[config.mk]
export PLATFORM = asap7
export DESIGN_NAME = seg7_scan_driver
export DESIGN_NICKNAME = d
export VERILOG_FILES = /design/src/rtl/seg7_pkg.sv /design/src/rtl/seg7_decode.sv /design/src/rtl/seg7_scan_driver.sv
export SDC_FILE = /design/constraint.sdc
export NUM_CORES = 1
export LEC_CHECK = 0
export BUFFER_PORTS_ARGS = -buffer_cell BUFx2_ASAP7_75t_R
export CAP_MARGIN = 10
export CORE_MARGIN = 2
export CORE_UTILIZATION = 59
export CORNER = BC
export CTS_CLUSTER_SIZE = 20
export DETAILED_ROUTE_END_ITERATION = 12
export PLACE_DENSITY = 0.81
export SYNTH_ARGS = -nofsm -noshare
export SYNTH_HDL_FRONTEND = slang
export SYNTH_HIERARCHICAL = 1
export SYNTH_MINIMUM_KEEP_SIZE = 0
export SYNTH_SLANG_ARGS = --single-unit
[constraint.sdc]
# times in ps, capacitances in fF
create_clock -name clock -period 254 [get_ports clock]
set_input_delay 50.8 -clock clock [delete_from_list [all_inputs] [get_ports clock]]
set_output_delay 50.8 -clock clock [all_outputs]
set_load 1 [all_outputs]
[src/rtl/seg7_pkg.sv]
// Shared seven-segment definitions: active-low {g,f,e,d,c,b,a} hex patterns and blank code.
package seg7_pkg;

    localparam logic [6:0] SEG_BLANK = 7'h7F;

    // Indexed by nibble value; the first entry listed is F, the last is 0.
    localparam logic [15:0][6:0] SEG_TABLE = {
        7'h0E, 7'h06, 7'h21, 7'h46, 7'h03, 7'h08, 7'h10, 7'h00,
        7'h78, 7'h02, 7'h12, 7'h19, 7'h30, 7'h24, 7'h79, 7'h40
    };

    function automatic logic [6:0] hex_to_seg(input logic [3:0] nib);
        return SEG_TABLE[nib];
    endfunction

endpackage

[src/rtl/seg7_decode.sv]
// Registered nibble-to-segment decoder with a blank override.
module seg7_decode
    import seg7_pkg::*;
(
    input  logic       clock,
    input  logic       reset_n,
    input  logic [3:0] nibble,
    input  logic       blank,
    output logic [6:0] segments
);

    always_ff @(posedge clock) begin
        if (!reset_n) begin
            segments <= SEG_BLANK;
        end else begin
            segments <= blank ? SEG_BLANK : hex_to_seg(nibble);
        end
    end

endmodule

[src/rtl/seg7_scan_driver.sv]
// Time-multiplexed hex display driver; new values latch into the shown value
// only at frame boundaries so a frame never mixes old and new digits.
module seg7_scan_driver
    import seg7_pkg::*;
#(
    parameter int unsigned DIGITS = 4,
    parameter int unsigned DIV    = 50000
) (
    input  logic                  clock,
    input  logic                  reset_n,
    input  logic                  load,
    input  logic [4*DIGITS-1:0]   data,
    input  logic                  blank_lz,
    output logic                  ready,
    output logic [DIGITS-1:0]     digit_en,
    output logic [6:0]            segments
);

    localparam int unsigned CNT_W  = (DIV > 1) ? $clog2(DIV) : 1;
    localparam int unsigned IDX_W  = $clog2(DIGITS);
    localparam int unsigned DATA_W = 4 * DIGITS;

    logic [CNT_W-1:0]  div_cnt;
    logic [IDX_W-1:0]  idx;
    logic [DATA_W-1:0] shadow;
    logic [DATA_W-1:0] pending;

    logic       tick_c;
    logic       frame_c;
    logic [3:0] nibble_c;
    logic       blank_c;
    logic       all_zero_c;

    assign tick_c  = (div_cnt == CNT_W'(DIV - 1));
    assign frame_c = tick_c && (idx == IDX_W'(DIGITS - 1));

    // ready doubles as the inverse of the pending-valid flag.
    always_ff @(posedge clock) begin
        if (!reset_n) begin
            div_cnt  <= '0;
            idx      <= '0;
            shadow   <= '0;
            pending  <= '0;
            ready    <= 1'b1;
            digit_en <= '0;
        end else begin
            div_cnt <= tick_c ? '0 : div_cnt + CNT_W'(1);
            if (tick_c) begin
                idx <= frame_c ? '0 : idx + IDX_W'(1);
            end
            if (frame_c && !ready) begin
                shadow <= pending;
                ready  <= 1'b1;
            end
            if (load && ready) begin
                pending <= data;
                ready   <= 1'b0;
            end
            digit_en <= DIGITS'(1) << idx;
        end
    end

    // Walk from the top digit down so all_zero_c means "this and every higher nibble is 0".
    always_comb begin
        nibble_c   = '0;
        blank_c    = 1'b0;
        all_zero_c = 1'b1;
        for (int i = int'(DIGITS) - 1; i >= 0; i--) begin
            all_zero_c = all_zero_c && (shadow[4*i +: 4] == 4'h0);
            if (idx == IDX_W'(i)) begin
                nibble_c = shadow[4*i +: 4];
                blank_c  = blank_lz && (i != 0) && all_zero_c;
            end
        end
    end

    seg7_decode u_decode (
        .clock    (clock),
        .reset_n  (reset_n),
        .nibble   (nibble_c),
        .blank    (blank_c),
        .segments (segments)
    );

endmodule

[asap7_excerpts/config.mk]
# From asap7/config.mk (excerpt)
# A value set with ?= is a default, which the design's own settings replace.
export DONT_USE_CELLS          = *x1p*_ASAP7* *xp*_ASAP7*
export DONT_USE_CELLS          += SDF* ICG*
export MIN_ROUTING_LAYER       ?= M2
export MIN_CLK_ROUTING_LAYER   ?= M4
export MAX_ROUTING_LAYER       ?= M7
[asap7_excerpts/tech.lef]
# From asap7/lef/asap7_tech_1x_201209.lef (excerpt)
LAYER M2
  TYPE ROUTING ;
  DIRECTION HORIZONTAL ;
  WIDTH 0.018 ;
  PITCH 0.045 0.036 ;
END M2
LAYER M3
  TYPE ROUTING ;
  DIRECTION VERTICAL ;
  PITCH 0.036 ;
  WIDTH 0.018 ;
END M3
LAYER M4
  TYPE ROUTING ;
  DIRECTION HORIZONTAL ;
  PITCH 0.048 ;
  WIDTH 0.024 ;
END M4
LAYER M5
  TYPE ROUTING ;
  DIRECTION VERTICAL ;
  PITCH 0.048 ;
  WIDTH 0.024 ;
END M5
LAYER M6
  TYPE ROUTING ;
  DIRECTION HORIZONTAL ;
  PITCH 0.064 ;
  WIDTH 0.032 ;
END M6
LAYER M7
  TYPE ROUTING ;
  DIRECTION VERTICAL ;
  PITCH 0.064 ;
  WIDTH 0.032 ;
  TYPE ROUTING ;
  DIRECTION VERTICAL ;
END M7
# From asap7/lef/asap7sc7p5t_28_R_1x_220121a.lef (excerpt)
SITE asap7sc7p5t
  CLASS CORE ;
  SIZE 0.054 BY 0.270 ;
END asap7sc7p5t
[asap7_excerpts/setRC.tcl]
# From asap7/setRC.tcl (excerpt)
# kohm/um and fF/um, for estimates until the routed wires are extracted.
set_layer_rc -layer M2 -resistance 4.62311E-02 -capacitance 1.84542E-01
set_layer_rc -layer M3 -resistance 3.63251E-02 -capacitance 1.53955E-01
set_layer_rc -layer M4 -resistance 2.03083E-02 -capacitance 1.89434E-01
set_layer_rc -layer M5 -resistance 1.93005E-02 -capacitance 1.71593E-01
set_layer_rc -layer M6 -resistance 1.18619E-02 -capacitance 1.76146E-01
set_layer_rc -layer M7 -resistance 1.25311E-02 -capacitance 1.47030E-01
set_wire_rc -signal -resistance 3.23151E-02 -capacitance 1.73323E-01
set_wire_rc -clock -resistance 5.13971E-02 -capacitance 1.44549E-01
[asap7_excerpts/cells.lib]
/* Excerpt of the cell library that the flow read, with its values unchanged. Cells: for some kinds
   of gate, the type with the most total area after synthesis of run 1. Some cells of the worst
   setup path after layout of run 1 are included. Some of that path's arcs have their delay table,
   with only the index points near the path's slews and loads. Where several tables fit an arc's
   edges, the slowest sets its delay; tables that set no delay on this path are left out. All files
   have the units and conditions of the first. Everything else is left out. */
/* asap7/lib/NLDM/asap7sc7p5t_AO_RVT_FF_nldm_211120.lib.gz */
library (asap7sc7p5t_AO_RVT_FF_nldm_211120) {
  delay_model : table_lookup;
  capacitive_load_unit (1,ff);
  leakage_power_unit : "1pW";
  time_unit : "1ps";
  voltage_unit : "1V";
  nom_temperature : 0;
  nom_voltage : 0.77;
  operating_conditions (PVT_0P77V_0C) {
    process : 1;
    temperature : 0;
    voltage : 0.77;
  }
  lu_table_template (delay_template_7x7_x1) {
    variable_1 : input_net_transition;
    variable_2 : total_output_net_capacitance;
  }
  cell (AO21x1_ASAP7_75t_R) {
    area : 0.08748;
    leakage_power () {
      value : 82.0151;
    }
    pin (Y) {
      direction : output;
      function : "(A1 * A2) + (B)";
      max_capacitance : 46.08;
      timing () {
        related_pin : "B";
        timing_sense : positive_unate;
        timing_type : combinational;
        when : "(!A1 * A2)";
        cell_fall (delay_template_7x7_x1) {
          index_1 ("5, 10");
          index_2 ("5.76, 11.52, 23.04");
          values ( \
            "27.8794, 41.2786, 67.9014", \
            "28.9953, 42.4014, 69.0261" \
          );
        }
      }
    }
    pin (A1) {
      direction : input;
      capacitance : 0.620008;
      rise_capacitance : 0.620008;
      fall_capacitance : 0.611597;
    }
    pin (A2) {
      direction : input;
      capacitance : 0.634173;
      rise_capacitance : 0.634173;
      fall_capacitance : 0.634001;
    }
    pin (B) {
      direction : input;
      capacitance : 0.634463;
      rise_capacitance : 0.626818;
      fall_capacitance : 0.634463;
    }
  }
}
/* asap7/lib/NLDM/asap7sc7p5t_INVBUF_RVT_FF_nldm_220122.lib.gz */
library (asap7sc7p5t_INVBUF_RVT_FF_nldm_211120) {
  lu_table_template (delay_template_7x7_x1) {
    variable_1 : input_net_transition;
    variable_2 : total_output_net_capacitance;
  }
  cell (INVx1_ASAP7_75t_R) {
    area : 0.04374;
    pin (Y) {
      direction : output;
      function : "!A";
      max_capacitance : 46.08;
      timing () {
        related_pin : "A";
        timing_sense : negative_unate;
        timing_type : combinational;
        cell_rise (delay_template_7x7_x1) {
          index_1 ("20, 40");
          index_2 ("2.88, 5.76");
          values ( \
            "16.0743, 23.6779", \
            "21.4407, 30.6086" \
          );
        }
      }
    }
    pin (A) {
      direction : input;
      capacitance : 0.683716;
      rise_capacitance : 0.683678;
      fall_capacitance : 0.683716;
    }
  }
}
/* asap7/lib/NLDM/asap7sc7p5t_OA_RVT_FF_nldm_211120.lib.gz */
library (asap7sc7p5t_OA_RVT_FF_nldm_211120) {
  lu_table_template (delay_template_7x7_x1) {
    variable_1 : input_net_transition;
    variable_2 : total_output_net_capacitance;
  }
  cell (OA211x2_ASAP7_75t_R) {
    area : 0.11664;
    leakage_power () {
      value : 109.87;
    }
    pin (Y) {
      direction : output;
      function : "(A1 * B * C) + (A2 * B * C)";
      max_capacitance : 92.16;
      timing () {
        related_pin : "B";
        timing_sense : positive_unate;
        timing_type : combinational;
        when : "(A1 * A2 * C)";
        cell_fall (delay_template_7x7_x1) {
          index_1 ("10, 20");
          index_2 ("1.44, 2.88, 5.76");
          values ( \
            "27.1545, 30.0301, 34.6137", \
            "30.2822, 33.1619, 37.7473" \
          );
        }
      }
    }
    pin (A1) {
      direction : input;
      capacitance : 0.541166;
      rise_capacitance : 0.536639;
      fall_capacitance : 0.541166;
    }
    pin (A2) {
      direction : input;
      capacitance : 0.570419;
      rise_capacitance : 0.570067;
      fall_capacitance : 0.570419;
    }
    pin (B) {
      direction : input;
      capacitance : 0.437017;
      rise_capacitance : 0.437017;
      fall_capacitance : 0.430291;
    }
    pin (C) {
      direction : input;
      capacitance : 0.447261;
      rise_capacitance : 0.447261;
      fall_capacitance : 0.439142;
    }
  }
}
/* asap7/lib/NLDM/asap7sc7p5t_SIMPLE_RVT_FF_nldm_211120.lib.gz */
library (asap7sc7p5t_SIMPLE_RVT_FF_nldm_250407) {
  lu_table_template (delay_template_7x7) {
    variable_1 : input_net_transition;
    variable_2 : total_output_net_capacitance;
  }
  cell (AND3x1_ASAP7_75t_R) {
    area : 0.08748;
    pin (Y) {
      direction : output;
      function : "(A * B * C)";
      max_capacitance : 46.08;
      timing () {
        related_pin : "A";
        timing_sense : positive_unate;
        timing_type : combinational;
        cell_rise (delay_template_7x7) {
          index_1 ("20, 40");
          index_2 ("0.72, 1.44, 2.88");
          values ( \
            "19.8466, 22.4517, 26.9087", \
            "23.2598, 25.891, 30.4629" \
          );
        }
      }
    }
    pin (A) {
      direction : input;
      capacitance : 0.653322;
      rise_capacitance : 0.652422;
      fall_capacitance : 0.653322;
    }
    pin (B) {
      direction : input;
      capacitance : 0.612447;
      rise_capacitance : 0.612447;
      fall_capacitance : 0.601276;
    }
    pin (C) {
      direction : input;
      capacitance : 0.645417;
      rise_capacitance : 0.645417;
      fall_capacitance : 0.633478;
    }
  }
  cell (NAND2x1_ASAP7_75t_R) {
    area : 0.08748;
    pin (Y) {
      direction : output;
      function : "(!A) + (!B)";
      max_capacitance : 46.08;
      timing () {
        related_pin : "B";
        timing_sense : negative_unate;
        timing_type : combinational;
        cell_fall (delay_template_7x7) {
          index_1 ("10, 20, 40");
          index_2 ("0.72, 1.44, 2.88");
          values ( \
            "6.2146, 8.04685, 11.0664", \
            "7.52647, 9.95867, 13.8238", \
            "9.01385, 12.2779, 17.3905" \
          );
        }
      }
    }
    pin (A) {
      direction : input;
      capacitance : 1.07898;
      rise_capacitance : 1.07898;
      fall_capacitance : 1.04531;
    }
    pin (B) {
      direction : input;
      capacitance : 1.08055;
      rise_capacitance : 1.07894;
      fall_capacitance : 1.08055;
    }
  }
}
/* asap7/lib/NLDM/asap7sc7p5t_SEQ_RVT_FF_nldm_220123.lib */
library (asap7sc7p5t_SEQ_RVT_FF_nldm_220123) {
  lu_table_template (delay_template_7x7) {
    variable_1 : input_net_transition;
    variable_2 : total_output_net_capacitance;
  }
  cell (DFFHQNx1_ASAP7_75t_R) {
    area : 0.2916;
    leakage_power () {
      value : 150.698;
    }
    pin (QN) {
      direction : output;
      function : "IQN";
      max_capacitance : 46.08;
      timing () {
        related_pin : "CLK";
        timing_sense : non_unate;
        timing_type : rising_edge;
        cell_rise (delay_template_7x7) {
          index_1 ("20, 40");
          index_2 ("0.72, 1.44, 2.88");
          values ( \
            "37.8917, 41.225, 46.6707", \
            "41.5975, 44.9369, 50.3807" \
          );
        }
      }
    }
    pin (CLK) {
      direction : input;
      capacitance : 0.52201;
      rise_capacitance : 0.517449;
      fall_capacitance : 0.52201;
    }
    pin (D) {
      direction : input;
      capacitance : 0.62135;
      rise_capacitance : 0.62135;
      fall_capacitance : 0.619256;
    }
    ff (IQN,IQNN) {
      clocked_on : "CLK";
      next_state : "!D";
    }
  }
}
Yosys cells after proc, flatten, opt, wreduce, memory -nomap -nowiden
Memories as Yosys holds them, arrays and structs flattened. A register that Yosys moved wholly into a read port is not among the register bits.
Index checks and enable logic that the tools add are counted.
{"block": "totals", "memories": 1, "out_inout_bits": 12, "romBits": 112, "elab_cells": 42, "input_bits": 20, "register_bits": 55}
{"name": "(name not given)", "depth": 16, "word_bits": 7, "rd": 1, "rd_clocked_by_memory_dff": 1, "write_ports": 0, "line_no": "seg7_pkg.sv:13", "source": "return SEG_TABLE[nib];"}
{"block": "op_classes", "shift": 1, "n_mux": 11, "reduce_logical": 16, "addsub": 2, "n_eq_ne": 4, "bitwise": 1}
{"operator": "adder 16 x 1 -> 16 bit, second input constant", "count": 1}
{"operator": "equality test 16 bit, second input constant", "count": 1}
{"operator": "two-way mux 4 bit", "count": 4}
{"operator": "logical NOT 4 bit", "count": 3}
{"operator": "logical AND 1 bit", "count": 8}
{"operator": "two-way mux 1 bit", "count": 6}
{"operator": "equality test 2 bit, second input constant", "count": 2}
{"operator": "OR reduction 2 bit", "count": 2}
{"operator": "left shift 1 x 2 -> 4 bit, first input constant", "count": 1}
{"operator": "adder 2 x 1 -> 2 bit, second input constant", "count": 1}
{"operator": "equality test 2 x 1 -> 1 bit, second input constant", "count": 1}
{"operator": "logical NOT 2 bit", "count": 1}
{"operator": "two-way mux 2 bit", "count": 1}
{"operator": "nonzero test 2 bit", "count": 1}
{"operator": "logical NOT 1 bit", "count": 1}
{"operator": "NOT 1 bit", "count": 1}

Longest topological paths before layout
Gate-level depths: netlist of run 1.
{"block": "logic_depth", "word_depth": 7, "ltp_mapped": 9, "ltp_nobuf": 7}

By module
Netlist of run 1, hierarchy kept.
{"mod": "seg7_scan_driver", "cells_each": 286, "seq_area_each_um2": 16.038, "area_each_um2": 36.975, "instances": 1}
{"mod": "seg7_decode", "cells_each": 52, "seq_area_each_um2": 2.041, "area_each_um2": 6.167, "instances": 1}

Worst setup path after synthesis of run 1
No wires, ideal clock.
{"block": "synth_path", "path_kind": "reg-to-reg", "startpoint": "register idx[0]", "endpoint": "register u_decode.segments[3]", "setup_ps": 15.4, "setup_slack_ps": 25.7, "t_required_ps": 238.6, "period_less_slack_ps": 228.3, "n_path_buf": 3, "arrival_time_ps": 212.9, "stages_incl_launch_ff": 10, "path_cell_list": "DFFHQNx1 -> BUFx2 -> BUFx2 -> OA211x2 -> AO21x1 -> BUFx3 -> INVx2 -> AND3x1 -> AO21x1 -> AO221x1"}
{"block": "synth_between", "elab_cells_between_ends": 13, "classes_between": "eq/ne: 3; mux: 8; reduce/logical: 2"}
{"item": "from (decl)", "line_no": "seg7_scan_driver.sv:24", "source": "logic [IDX_W-1:0] idx;"}
{"item": "from (signal assigned)", "line_no": "seg7_scan_driver.sv:49", "source": "idx <= frame_c ? '0 : idx + IDX_W'(1);"}
{"item": "equality test 2 bit", "line_no": "seg7_scan_driver.sv:70", "source": "if (idx == IDX_W'(i)) begin"}
{"item": "two-way mux 4 bit (3 in a row)", "line_no": "seg7_scan_driver.sv:70"}
{"item": "two-way mux 4 bit (*)", "line_no": "seg7_scan_driver.sv:70"}
{"item": "named net nibble_c[2]", "line_no": "seg7_scan_driver.sv:30", "source": "logic [3:0] nibble_c;"}
{"item": "to (decl)", "line_no": "seg7_decode.sv:9", "source": "output logic [6:0] segments"}
The timed path passes the listed nets; every way through them passes the cells marked *.
A chain may end at the register's enable or synchronous reset.

Final worst setup path of run 1
Ends and elaborated chain as after synthesis.

The excerpt's cells in the synthesized netlist of run 1
{"cell": "DFFHQNx1", "count": 62, "total_area_um2": 18.079}
{"cell": "OA211x2", "count": 39, "total_area_um2": 4.549}
{"cell": "AO21x1", "count": 30, "total_area_um2": 2.624}
{"cell": "INVx1", "count": 57, "total_area_um2": 2.493}
{"cell": "AND3x1", "count": 18, "total_area_um2": 1.575}
{"cell": "NAND2x1", "count": 13, "total_area_um2": 1.137}
{"cell": "types not in the excerpt (24)", "count": 119, "total_area_um2": 12.685}
{"cell": "all cells", "count": 338, "total_area_um2": 43.142}

Worst setup path after layout of run 1, arc by arc
Extracted parasitics: loads include the wires, and delays are computed at the effective capacitance, not at the whole load.
{"block": "layout_path_start", "path_kind": "reg-to-reg", "launch_clock_arrival_ps": 43.5}
{"cell": "DFFHQNx1", "arc": "CLK->QN", "edges": "rise->rise", "wire_delay_in_ps": 0.0, "input_slew_ps": 21.3, "output_load_fF": 1.51, "arc_delay_ps": 41.7, "t_out_ps": 85.2}
{"cell": "BUFx3", "arc": "A->Y", "edges": "rise->rise", "wire_delay_in_ps": 0.1, "input_slew_ps": 17.7, "output_load_fF": 14.61, "arc_delay_ps": 26.8, "t_out_ps": 112.1}
{"cell": "NAND2x1", "arc": "B->Y", "edges": "rise->fall", "wire_delay_in_ps": 2.4, "input_slew_ps": 34.9, "output_load_fF": 0.54, "arc_delay_ps": 7.9, "t_out_ps": 122.3}
{"cell": "OA211x2", "arc": "B->Y", "edges": "fall->fall", "wire_delay_in_ps": 0.0, "input_slew_ps": 10.5, "output_load_fF": 0.73, "arc_delay_ps": 25.9, "t_out_ps": 148.3}
{"cell": "AO21x1", "arc": "B->Y", "edges": "fall->fall", "wire_delay_in_ps": 0.1, "input_slew_ps": 9.4, "output_load_fF": 6.50, "arc_delay_ps": 30.3, "t_out_ps": 178.6}
{"cell": "INVx1", "arc": "A->Y", "edges": "fall->rise", "wire_delay_in_ps": 0.6, "input_slew_ps": 36.6, "output_load_fF": 3.42, "arc_delay_ps": 22.1, "t_out_ps": 201.3}
{"cell": "AND3x1", "arc": "A->Y", "edges": "rise->rise", "wire_delay_in_ps": 0.1, "input_slew_ps": 28.9, "output_load_fF": 0.79, "arc_delay_ps": 21.6, "t_out_ps": 223.0}
{"cell": "AO21x1", "arc": "B->Y", "edges": "rise->rise", "wire_delay_in_ps": 0.1, "input_slew_ps": 10.2, "output_load_fF": 0.55, "arc_delay_ps": 11.4, "t_out_ps": 234.4}
{"cell": "AO221x1", "arc": "A2->Y", "edges": "rise->rise", "wire_delay_in_ps": 0.0, "input_slew_ps": 7.3, "output_load_fF": 0.74, "arc_delay_ps": 20.2, "t_out_ps": 254.7}
{"block": "layout_path_end", "arrival_time_ps": 254.7, "t_required_ps": 292.1, "setup_slack_ps": 37.3}

==> metrics, run 1 <==
RSZ-0062 raised after global routing=no; Netlist cell types=30; crit path capture type=register; gr usage total=0.0553; Sink Count=62; relative slew slack=0.754; Synth async-reset ratio=0; Fillers=roughly 370; final weighted congestion in routability-driven placement=0.570; largest family of logic cells by synthesized area=compound AO/OA/AOI/OAI gates; first-pass GRT wire length=roughly 1.2 mm; CP required=between 200 and 300 ps; H-tree Lvls=3; Rows=31; Core Box Area=71.0 sq um; cts bufs inserted=9; most frequent cells in the layout=62 x DFFHQNx1, 57 x INVx1, 40 x BUFx2, 39 x OA211x2, 30 x AO21x1; Synth Instances=338; Final Setup Violations=0; Clock Tree Root=BUFx2; dpl hpwl=about 530 microns; dpl cells=about 420; reg2reg start=idx[0]; vias per cell=6.87; Synthesized Nets=between 300 and 400; ant diodes=0; Leakage=29.9 nW; fin worst setup slack=between 30 and 40 ps; WL final=708 microns; TritonRoute pass-1 iters=4; Cell Pwr Density=15200 nW/um^2; Final Net Count=~390; crit path from=idx[0]; area delta synth->final=10.5%; sum of negative setup slack=0 ps; max-cap check violation count=0; outcome=completed; simple-gate portion of the synthesized area=0.221; pre-CTS setup slack=34.8 ps; layout cell share with drive strength beyond 1=0.347; Die Width=12.6 microns; via count=2960; syn_area_per_cell=0.128 sq um; Main synth FF type=DFFHQNx1; Power Total=around 0.00073 W; global route overflow=0; Worst-path clk slew=24 ps; post-cts sizing count=0; Compound-Gate Fraction of Synth Area=0.226; Clock Tree Buf Depth=2; drt initial violations=around 120; Peak supply drop=0.00354 V; final worst path period need=217 ps; DIE AREA=158 sq um; IO Port Bufs=31; Die Y=12.6 microns; area share of fa/ha/maj cells after synthesis=0.00304; period utilization=0.853; CTS tree=built; initial core utilization=0.608; DRC viols=0; setup repair bufs after CTS=0; # hold bufs at CTS=0; Final ANT Viol Nets=0; Tightest Pin Transition=78.6 ps; CP Launch Type=register; Ys Warns=33; IO Pins=32; Hold Path Origin=data[5]; Clk Latency, worst-skew pair=45 ps; WP data arrival=255 ps; commonest non-fill, non-tap cell in the layout=DFFHQNx1; post-synthesis xor/xnor area fraction=0.0223; Slew Limit Fails=0; final hold violation count=0; Yosys reg bits=62; mean routed wirelength per cell=1.64 microns; vias in the first global route=about 2700; Final Non-Filler Cells=between 400 and 500; max frequency=4.62 GHz; Seq/Total Area, Yosys=0.419; Final Skew=4.10 ps; largest net degree at the start of global routing=34; CP max FO=16; mapped cell area=43.1 sq um; HP Class=in -> reg; critical path class=reg -> reg
[where the power goes]
part	internal, W	switching, W
clock	0.000156	0.000134
sequential	0.000377	0.00000612
combinational	0.0000293	0.0000240
[synth_stat cells (3+ instances only)]
library cell | count | share of area
INVx1 | 57 | 0.058
OAI21x1 | 9 | 0.024
AND2x2 | 16 | 0.032
AND4x1 | 4 | 0.0095
OR4x1 | 10 | 0.024
AO21x1 | 30 | 0.061
NAND2x1 | 13 | 0.026
AND3x1 | 18 | 0.036
BUFx2 | 17 | 0.029
OR2x2 | 3 | 0.0061
AND5x1 | 3 | 0.0081
BUFx6f | 4 | 0.014
XOR2x2 | 4 | 0.015
NOR2x1 | 6 | 0.012
DFFHQNx1 | 62 | 0.42
OA211x2 | 39 | 0.11
OR3x1 | 5 | 0.010
AO221x1 | 6 | 0.020
OR5x1 | 16 | 0.043
[worst max-delay path, cell delays in order (launching register included)]
cell and delay, ps:
DFFHQNx1 42, BUFx3 27, NAND2x1 8, OA211x2 26, AO21x1 30, INVx1 22, AND3x1 22, AO21x1 11
AO221x1 20
[final timing paths]
| kind | to | depth (start not counted) | slack [ps] |
|---|---|---|---|
| max | u_decode/segments[3] | 8 | 37 |
| min | pending[5] | 2 | 24 |
| max reg2reg | u_decode/segments[3] | 8 | 37 |
| min reg2reg | div_cnt[3] | 2 | 52 |
[layer usage]
metal  vias to the layer above  wire length, microns  GRT usage
M1                        1242                     -          -
M2                        1555                   309      0.129
M3                         146                   307     0.0952
M4                          17                    69     0.0249
M5                           0                    21     0.0222
M6                           0                     0          0
M7                           -                     0          0
[kinds of logic (layout without fill, tap and decap cells)]
group                      Yosys count  after routing
AOI/OAI and AO/OA                   88             88
buffers and inverters               83            114
xor gates and xnor gates             6              6
DFF                                 62             62
adders and majority gates            1              1
and+or+nand+nor                     98             98
[sequential cells by signal, summed over array words and instances (netlist names)]
name and count:
ready 1, digit_en 4, pending 16, u_decode/segments 7, shadow 16, div_cnt 16, idx 2
[layout make-up]
cell class,instances,area [sq um],share of cell area
multi-input cells,193,20.4,0.427
flip-flops and latches,62,18.1,0.379
repair buffers,39,2.96,0.0621
inverters,60,2.70,0.0566
well taps,62,1.81,0.0379
clock buffers,14,1.68,0.0352
clock inverters,1,0.0729,0.00153
[through the flow]
stage | instance area (sq um) | hold slack (ps) | util
6_report | 47.7 | 23.6 | 0.672
5_1_grt | 47.7 | 20.0 | 0.672
4_1_cts | 47.7 | 22.5 | 0.672
3_5_place_dp | 45.9 | 50.4 | 0.647
3_3_place_gp | 45.9 | 49.0 | 0.647
2_1_floorplan | 43.1 | 46.5 | -
Note: power is estimated with default switching activity, not from simulation.
==> run 2: changes to the inputs <==
CORE_UTILIZATION = 53   (was 59)
PLACE_DENSITY = 0.77   (was 0.81)
SYNTH_HIERARCHICAL = unset   (was 1)
SYNTH_MINIMUM_KEEP_SIZE = unset   (was 0)
clock period = 180 ps   (was 254 ps; I/O delays follow)
==> run 2 against run 1 <==
The run now ends with setup timing unresolved. Count of clock-buffer cells in the layout rose by 1. Global-route usage barely moved. Final cell count rose by 6.0%. Setup slack got worse by 64 ps. Utilization rose by 3.7 points. Synthesized cell count fell by 8.3%. Routed wire length rose by 7.6%. Worst hold slack got worse by 17 ps. Clock skew fell by 0.13 ps. Register-to-register slack got worse by 64 ps. Largest cell class unchanged.
==> metrics, run 2 <==
RSZ-0062 raised after global routing=yes; Yosys reg bits=62 (unchanged); Slew Limit Fails=0 (unchanged); Critical-path top delay cell=DFFHQNx1; final worst path period need=207 ps (-9.75 ps); Seq/Total Area, Yosys=0.432 (+0.0133); crit path capture type=register; initial core utilization=0.550 (-0.0581); Clock Tree Root=BUFx2; reg2reg start=div_cnt[2]; Main synth FF type=DFFHQNx1; largest registers=div_cnt (16), pending (16), shadow (16); first-pass GRT wire length=1.22 mm (+2.0%); CP max FO=7 (-9); Final ANT Viol Nets=0 (unchanged); Yosys top cell area share=0.432 (+0.0133); area share of fa/ha/maj cells after synthesis=0.00314 (+0.0000965); Compound-Gate Fraction of Synth Area=0.255 (+0.0284); Leakage=39.9 nW (+33%); fin worst setup slack=-26.9 ps (-64.3 ps); Synthesized Nets=330 (-7.8%); period utilization=1.15 (+0.297); crit path from=div_cnt[2]; dpl hpwl=527 microns (-0.81%); mean routed wirelength per cell=1.67 microns (+1.5%); layout cell share with drive strength beyond 1=0.468 (+0.121); Netlist cell types=29 (-3.3%); WP data arrival=245 ps (-9 ps); syn_area_per_cell=0.135 sq um (+5.7%); final hold violation count=0 (unchanged); CP required=218 ps (-74 ps); max-cap check violation count=0 (unchanged); Tightest Pin Transition=75.5 ps (-3.11 ps); Synth Instances=310 (-8.3%); relative slew slack=0.764 (+0.00972); dpl cells=428 (+2.9%); Peak supply drop=0.00831 V (+130%); Rows=32 (+3.2%); drt initial violations=95 (-19%); # hold bufs at CTS=0 (unchanged); DRC viols=0 (unchanged); IO Pins=32 (unchanged); Synth async-reset ratio=0 (unchanged); failing checks=setup timing; cts bufs inserted=9 (unchanged); simple-gate portion of the synthesized area=0.223 (+0.00212); CP bufs+invs=1 (-1); Hold Path Origin=data[9]; Clock Tree Buf Depth=2 (unchanged); Final Non-Filler Cells=457 (+6.0%); Final Skew=3.96 ps (-0.132 ps); outcome=finished with violations; crit-path cells=OR4x1, OR4x1, OR4x2, BUFx6f, NAND2x1, OA211x2; gr usage total=0.0555 (+0.000230); Die Width=12.9 microns (+2.6%); mapped cell area=41.8 sq um (-3.1%); DIE AREA=166 sq um (+5.3%); cell taking the most area after synthesis=DFFHQNx1; TritonRoute pass-1 iters=4 (unchanged); largest family of logic cells by synthesized area=compound AO/OA/AOI/OAI gates; final weighted congestion in routability-driven placement=0.564 (-0.93%); via count=2981 (+0.71%); H-tree Lvls=3 (unchanged); Die Y=12.9 microns (+2.6%); WL final=762 microns (+7.6%); Power Total=0.00132 W (+82%); Ys Warns=1 (-97%); most frequent cell after synthesis=DFFHQNx1; most frequent cells in the layout=60 x DFFHQNx1, 41 x BUFx2, 38 x OA211x2, 38 x BUFx3, 34 x INVx1; R2R setup slack=-27 ps (-64 ps); IO Port Bufs=31 (unchanged); global route overflow=0 (unchanged); Final Setup Violations=40 (+40); vias per cell=6.52 (-5.0%); CP delay by family, top=simple AND/OR/NAND/NOR gates; area delta synth->final=28.9%; Worst-path clk slew=27 ps (+3 ps); vias in the first global route=2741 (+1.6%); top cells by area, synth=DFFHQNx1 43%, OA211x2 11%, NAND2x1 7.7%; largest net degree at the start of global routing=35 (+2.9%); max frequency=4.83 GHz (+4.7%); Final Net Count=408 (+6.0%); critical path class=reg -> reg; Commonest cells post-synth=62 x DFFHQNx1, 38 x OA211x2, 37 x INVx1, 37 x NAND2x1, 20 x AO21x1; Core Box Area=76.0 sq um (+7.2%); post-synthesis xor/xnor area fraction=0.0153 (-0.00696); Sink Count=62 (unchanged); CP Launch Type=register; CTS tree=built; HP Class=in -> reg; Cell Pwr Density=24500 nW/um^2 (+61%); ant diodes=0 (unchanged); CP most frequent cell=OR4x1; Clk Latency, worst-skew pair=47 ps (+2 ps); Max stage delay on crit path=49 ps (+7 ps); commonest non-fill, non-tap cell in the layout=DFFHQNx1
-- run 2: cell count changes in the layout (fill, tap and decap cells not counted), sizes merged, moves of 10 or more --
cell / before / now
NAND2: 13 / 37
INV: 61 / 39
AO21: 30 / 20
OR5: 16 / 3
BUF: 53 / 97
-- run 2: logic make-up (layout without fill, tap and decap cells) --
| kind of cell | after synthesis | in the layout |
|---|---|---|
| XOR/XNOR | 4 | 4 |
| flip-flops | 62 | 62 |
| buffers and inverters | 54 | 136 |
| AND/OR/NAND/NOR | 103 | 103 |
| adder cells (fa/ha/maj) | 1 | 1 |
| AO/OA/AOI/OAI | 86 | 87 |
-- run 2: repair_timing --
action / 4_1_cts / 5_1_grt
resized for setup: 17 / 9
setup endpoints to repair: 37 / 41
pin swaps: 23 / 11
cloned: 4 / 0
setup buffers: 4 / 5
-- run 2: report_power, final --
group	internal, W	switching, W	total, W
clock network	0.000477	0.000218	0.000695
registers	0.000532	0.00000583	0.000538
logic	0.0000492	0.0000388	0.0000880
total	0.00106	0.000263	0.00132
-- run 2: per-stage QoR --
step | TNS, ps | setup slack, ps | util | area (sq um) | hold WS, ps
after detailed placement | -686 | -30.1 | 0.638 | 48.5 | 48.6
final | -673 | -26.9 | 0.709 | 53.9 | 6.73
after CTS | -650 | -27.5 | 0.697 | 53.0 | 5.74
after global placement | -624 | -26.4 | 0.638 | 48.5 | 48.4
after floorplan | -707 | -34.3 | - | 42.3 | 45.4
after global routing | -852 | -31.9 | 0.709 | 53.9 | 3.10
-- run 2: worst paths after layout --
check / end / cells after the start
worst max-delay path: shadow[5] / 6
worst min-delay path: pending[9] / 2
worst max register to register: shadow[5] / 6
worst min register to register: shadow[15] / 2
-- run 2: routing by layer --
metal / part of all wire / wire length [microns] / GRT usage / up-vias
M1: - / - / - / 1250
M2: 0.41 / 316 / 0.122 / 1594
M3: 0.47 / 359 / 0.104 / 117
M4: 0.088 / 67 / 0.0252 / 20
M5: 0.025 / 19 / 0.0195 / 0
M6: 0 / 0 / 0 / 0
M7: 0 / 0 / 0 / -
-- run 2: final cells by class --
type	count	area, sq um
well taps	64	1.87
repair buffers	82	7.38
fillers	363	22.1
flip-flops and latches	62	18.1
inverters	38	1.76
clock buffers	15	3.08
clock inverters	1	0.102
multi-input cells	195	21.6
==> run 3: changes to the inputs <==
--- a/config.mk
+++ b/config.mk
@@ -15,2 +15,3 @@
 export PLACE_DENSITY = 0.77
+export SKIP_LAST_GASP = 1
 export SYNTH_ARGS = -nofsm -noshare
==> constraint.sdc (replaced) <==
# times in ps, capacitances in fF
create_clock -name clock -period 180 [get_ports clock]
set_input_delay 54 -clock clock [delete_from_list [all_inputs] [get_ports clock]]
set_output_delay 54 -clock clock [all_outputs]
set_load 1 [all_outputs]
==> run 3 against run 2 <==
The flow still finishes with violations (setup timing). Clock power shrank 20%. Sequential power hardly changed. Critical path depth unchanged. Via count is 0.40% higher. Utilization shrank 0.81 points. Sequential cell count stayed put. Routed wire length up 2.1%. Non-clock buffer count up 1.
==> metrics, run 3 (synthesized netlist as in run 2, its figures left out) <==
Clock Tree Buf Depth=2 (unchanged); mean routed wirelength per cell=1.70 microns (+1.9%); final worst path period need=206 ps (-0.839 ps); drt initial violations=111 (+17%); IO Pins=32 (unchanged); relative slew slack=0.773 (+0.00926); Switch Pwr=0.000248 W (-5.8%); Final Setup Violations=32 (-20%); layout cell share with drive strength beyond 1=0.470 (+0.00135); final hold violation count=0 (unchanged); Fillers=380 (+4.7%); via count=2993 (+0.40%); period utilization=1.14 (-0.00466); Slew Limit Fails=0 (unchanged); fin worst setup slack=-26.1 ps (+0.839 ps); crit-path cells=OR4x1, OR4x1, OR4x2, BUFx6f, NAND2x1, OA211x2; most frequent cells in the layout=60 x DFFHQNx1, 41 x BUFx2, 40 x BUFx3, 38 x OA211x2, 35 x INVx1; Post-Layout Inst Area=53.3 sq um (-1.1%); Final Skew=3.35 ps (-0.613 ps); max frequency=4.85 GHz (+0.41%); gr usage total=0.0583 (+0.00284); failing checks=setup timing; M3 WL=370 microns (+3.1%); M4 WL=68 microns (+1.5%); HP Class=in -> reg; final weighted congestion in routability-driven placement=0.565 (+0.11%); IO Port Bufs=31 (unchanged); TritonRoute pass-1 iters=4 (unchanged); Final Net Count=409 (+0.25%); Cell Pwr Density=22100 nW/um^2 (-9.6%); Clk network pwr share=0.472 (-0.054); global route overflow=0 (unchanged); CP delay by family, top=simple AND/OR/NAND/NOR gates; Net Sw Frac=0.210 (+0.0108); Peak supply drop=0.00560 V (-33%); vias per cell=6.53 (+0.18%); initial core utilization=0.550 (unchanged); max-cap check violation count=0 (unchanged); first-pass GRT wire length=1.29 mm (+5.8%); CP Launch Type=register; commonest non-fill, non-tap cell in the layout=DFFHQNx1; WP data arrival=244 ps (about the same); WL final=778 microns (+2.1%); Final ANT Viol Nets=0 (unchanged); CP max FO=8 (+1); H-tree Lvls=3 (unchanged); Max stage delay on crit path=46 ps (-2 ps); DRC viols=0 (unchanged); DP Area=48.2 sq um (-0.54%); Core Box Area=76.0 sq um (unchanged); Clk Latency, worst-skew pair=45 ps (-2 ps); crit path capture type=register; Worst-path clk slew=25 ps (about the same); area delta synth->final=27.5%; RSZ-0062 raised after global routing=yes; ant diodes=0 (unchanged); Critical-path top delay cell=DFFHQNx2; largest registers=div_cnt (16), pending (16), shadow (16); largest net degree at the start of global routing=33 (-5.7%); R2R depth=6 (unchanged); Tightest Pin Transition=72.5 ps (-2.96 ps); CP most frequent cell=OR4x1; WHS Path Cells=2 (unchanged); dpl hpwl=548 microns (+4.0%); Die Y=12.9 microns (unchanged); CP required=218 ps (about the same); # hold bufs at CTS=0 (unchanged); Crit path depth=6 (unchanged); power share of the combinational group=0.072 (+0.005); Sink Count=62 (unchanged); Hold WS=25.9 ps (+19.2 ps); DIE AREA=166 sq um (unchanged); Leakage=39.4 nW (-1.1%); register share of total power=0.455 (+0.048); critical path class=reg -> reg; Int Power=0.000932 W (-12%); cts bufs inserted=9 (unchanged); vias in the first global route=2801 (+2.2%); outcome=finished with violations; CTS tree=built; CP bufs+invs=1 (unchanged); pre-CTS setup slack=-29.4 ps (+0.720 ps); sum of negative setup slack=-557 ps (+117 ps); Die Width=12.9 microns (unchanged); Rows=32 (unchanged); M2 wire length=321 microns (+1.6%); Finished Core Util=0.701 (-0.00805); Clock Tree Root=BUFx2
## run 3: changes by cell type in the layout (fill, tap and decap cells not counted), sizes merged
cell	delta
BUF	+1
## run 3: power groups by stage
stage	Sequential (W)	Clock [W]	Combinational (W)
2_1_floorplan	0.000559	0	0.0000603
3_3_place_gp	0.000558	0	0.0000795
3_5_place_dp	0.000558	0	0.0000805
4_1_cts	0.000537	0.000559	0.0000852
5_1_grt	0.000538	0.000578	0.0000895
6_report	0.000537	0.000557	0.0000852
## run 3: worst register-to-register path, delay by kind of cell (launching register included)
| kind | cells | stage delay [ps] |
|---|---|---|
| DFF | 1 | 46 |
| buffers and inverters | 1 | 22 |
| AOI/OAI and AO/OA | 1 | 21 |
| and+or+nand+nor | 4 | 110 |
## run 3: stage by stage
| step | cells | power (W) |
|---|---|---|
| detailed placement | 425 | 0.000639 |
| floorplan | 310 | 0.000619 |
| global placement | 425 | 0.000638 |
| global route | 458 | 0.00121 |
| finish | 458 | 0.00118 |
| CTS | 454 | 0.00118 |
## run 3: layer usage
metal | vias up | share of wire | GRT usage
M2 | 1599 | 0.41 | 0.129
M6 | 0 | 0 | 0
M3 | 126 | 0.48 | 0.109
M1 | 1252 | - | -
M4 | 16 | 0.087 | 0.0272
M5 | 0 | 0.022 | 0.0209
M7 | - | 0 | 0
## run 3: final timing paths
| path | startpoint | to | slack [ps] |
|---|---|---|---|
| worst max-delay path | div_cnt[0] | shadow[8] | -26 |
| worst max register to register | div_cnt[0] | shadow[8] | -26 |
| worst min-delay path | data[9] | pending[9] | 26 |
| worst min register to register | pending[11] | shadow[11] | 49 |
## run 3: timing repair
action,CTS,global route
setup buffers,9,5
cloned,4,0
endpoints found under the setup margin,34,38
gates resized for setup,14,11
pin swaps,24,16
## run 3: final cells by class
cell class | count | area [sq um] | share of cell area
clock buffer | 15 | 2.43 | 0.0457
timing repair buffer | 83 | 7.41 | 0.139
tap | 64 | 1.87 | 0.0350
sequential | 62 | 18.1 | 0.340
inverter | 38 | 1.74 | 0.0325
clock inverter | 1 | 0.0729 | 0.00137
multi-input combinational | 195 | 21.7 | 0.407
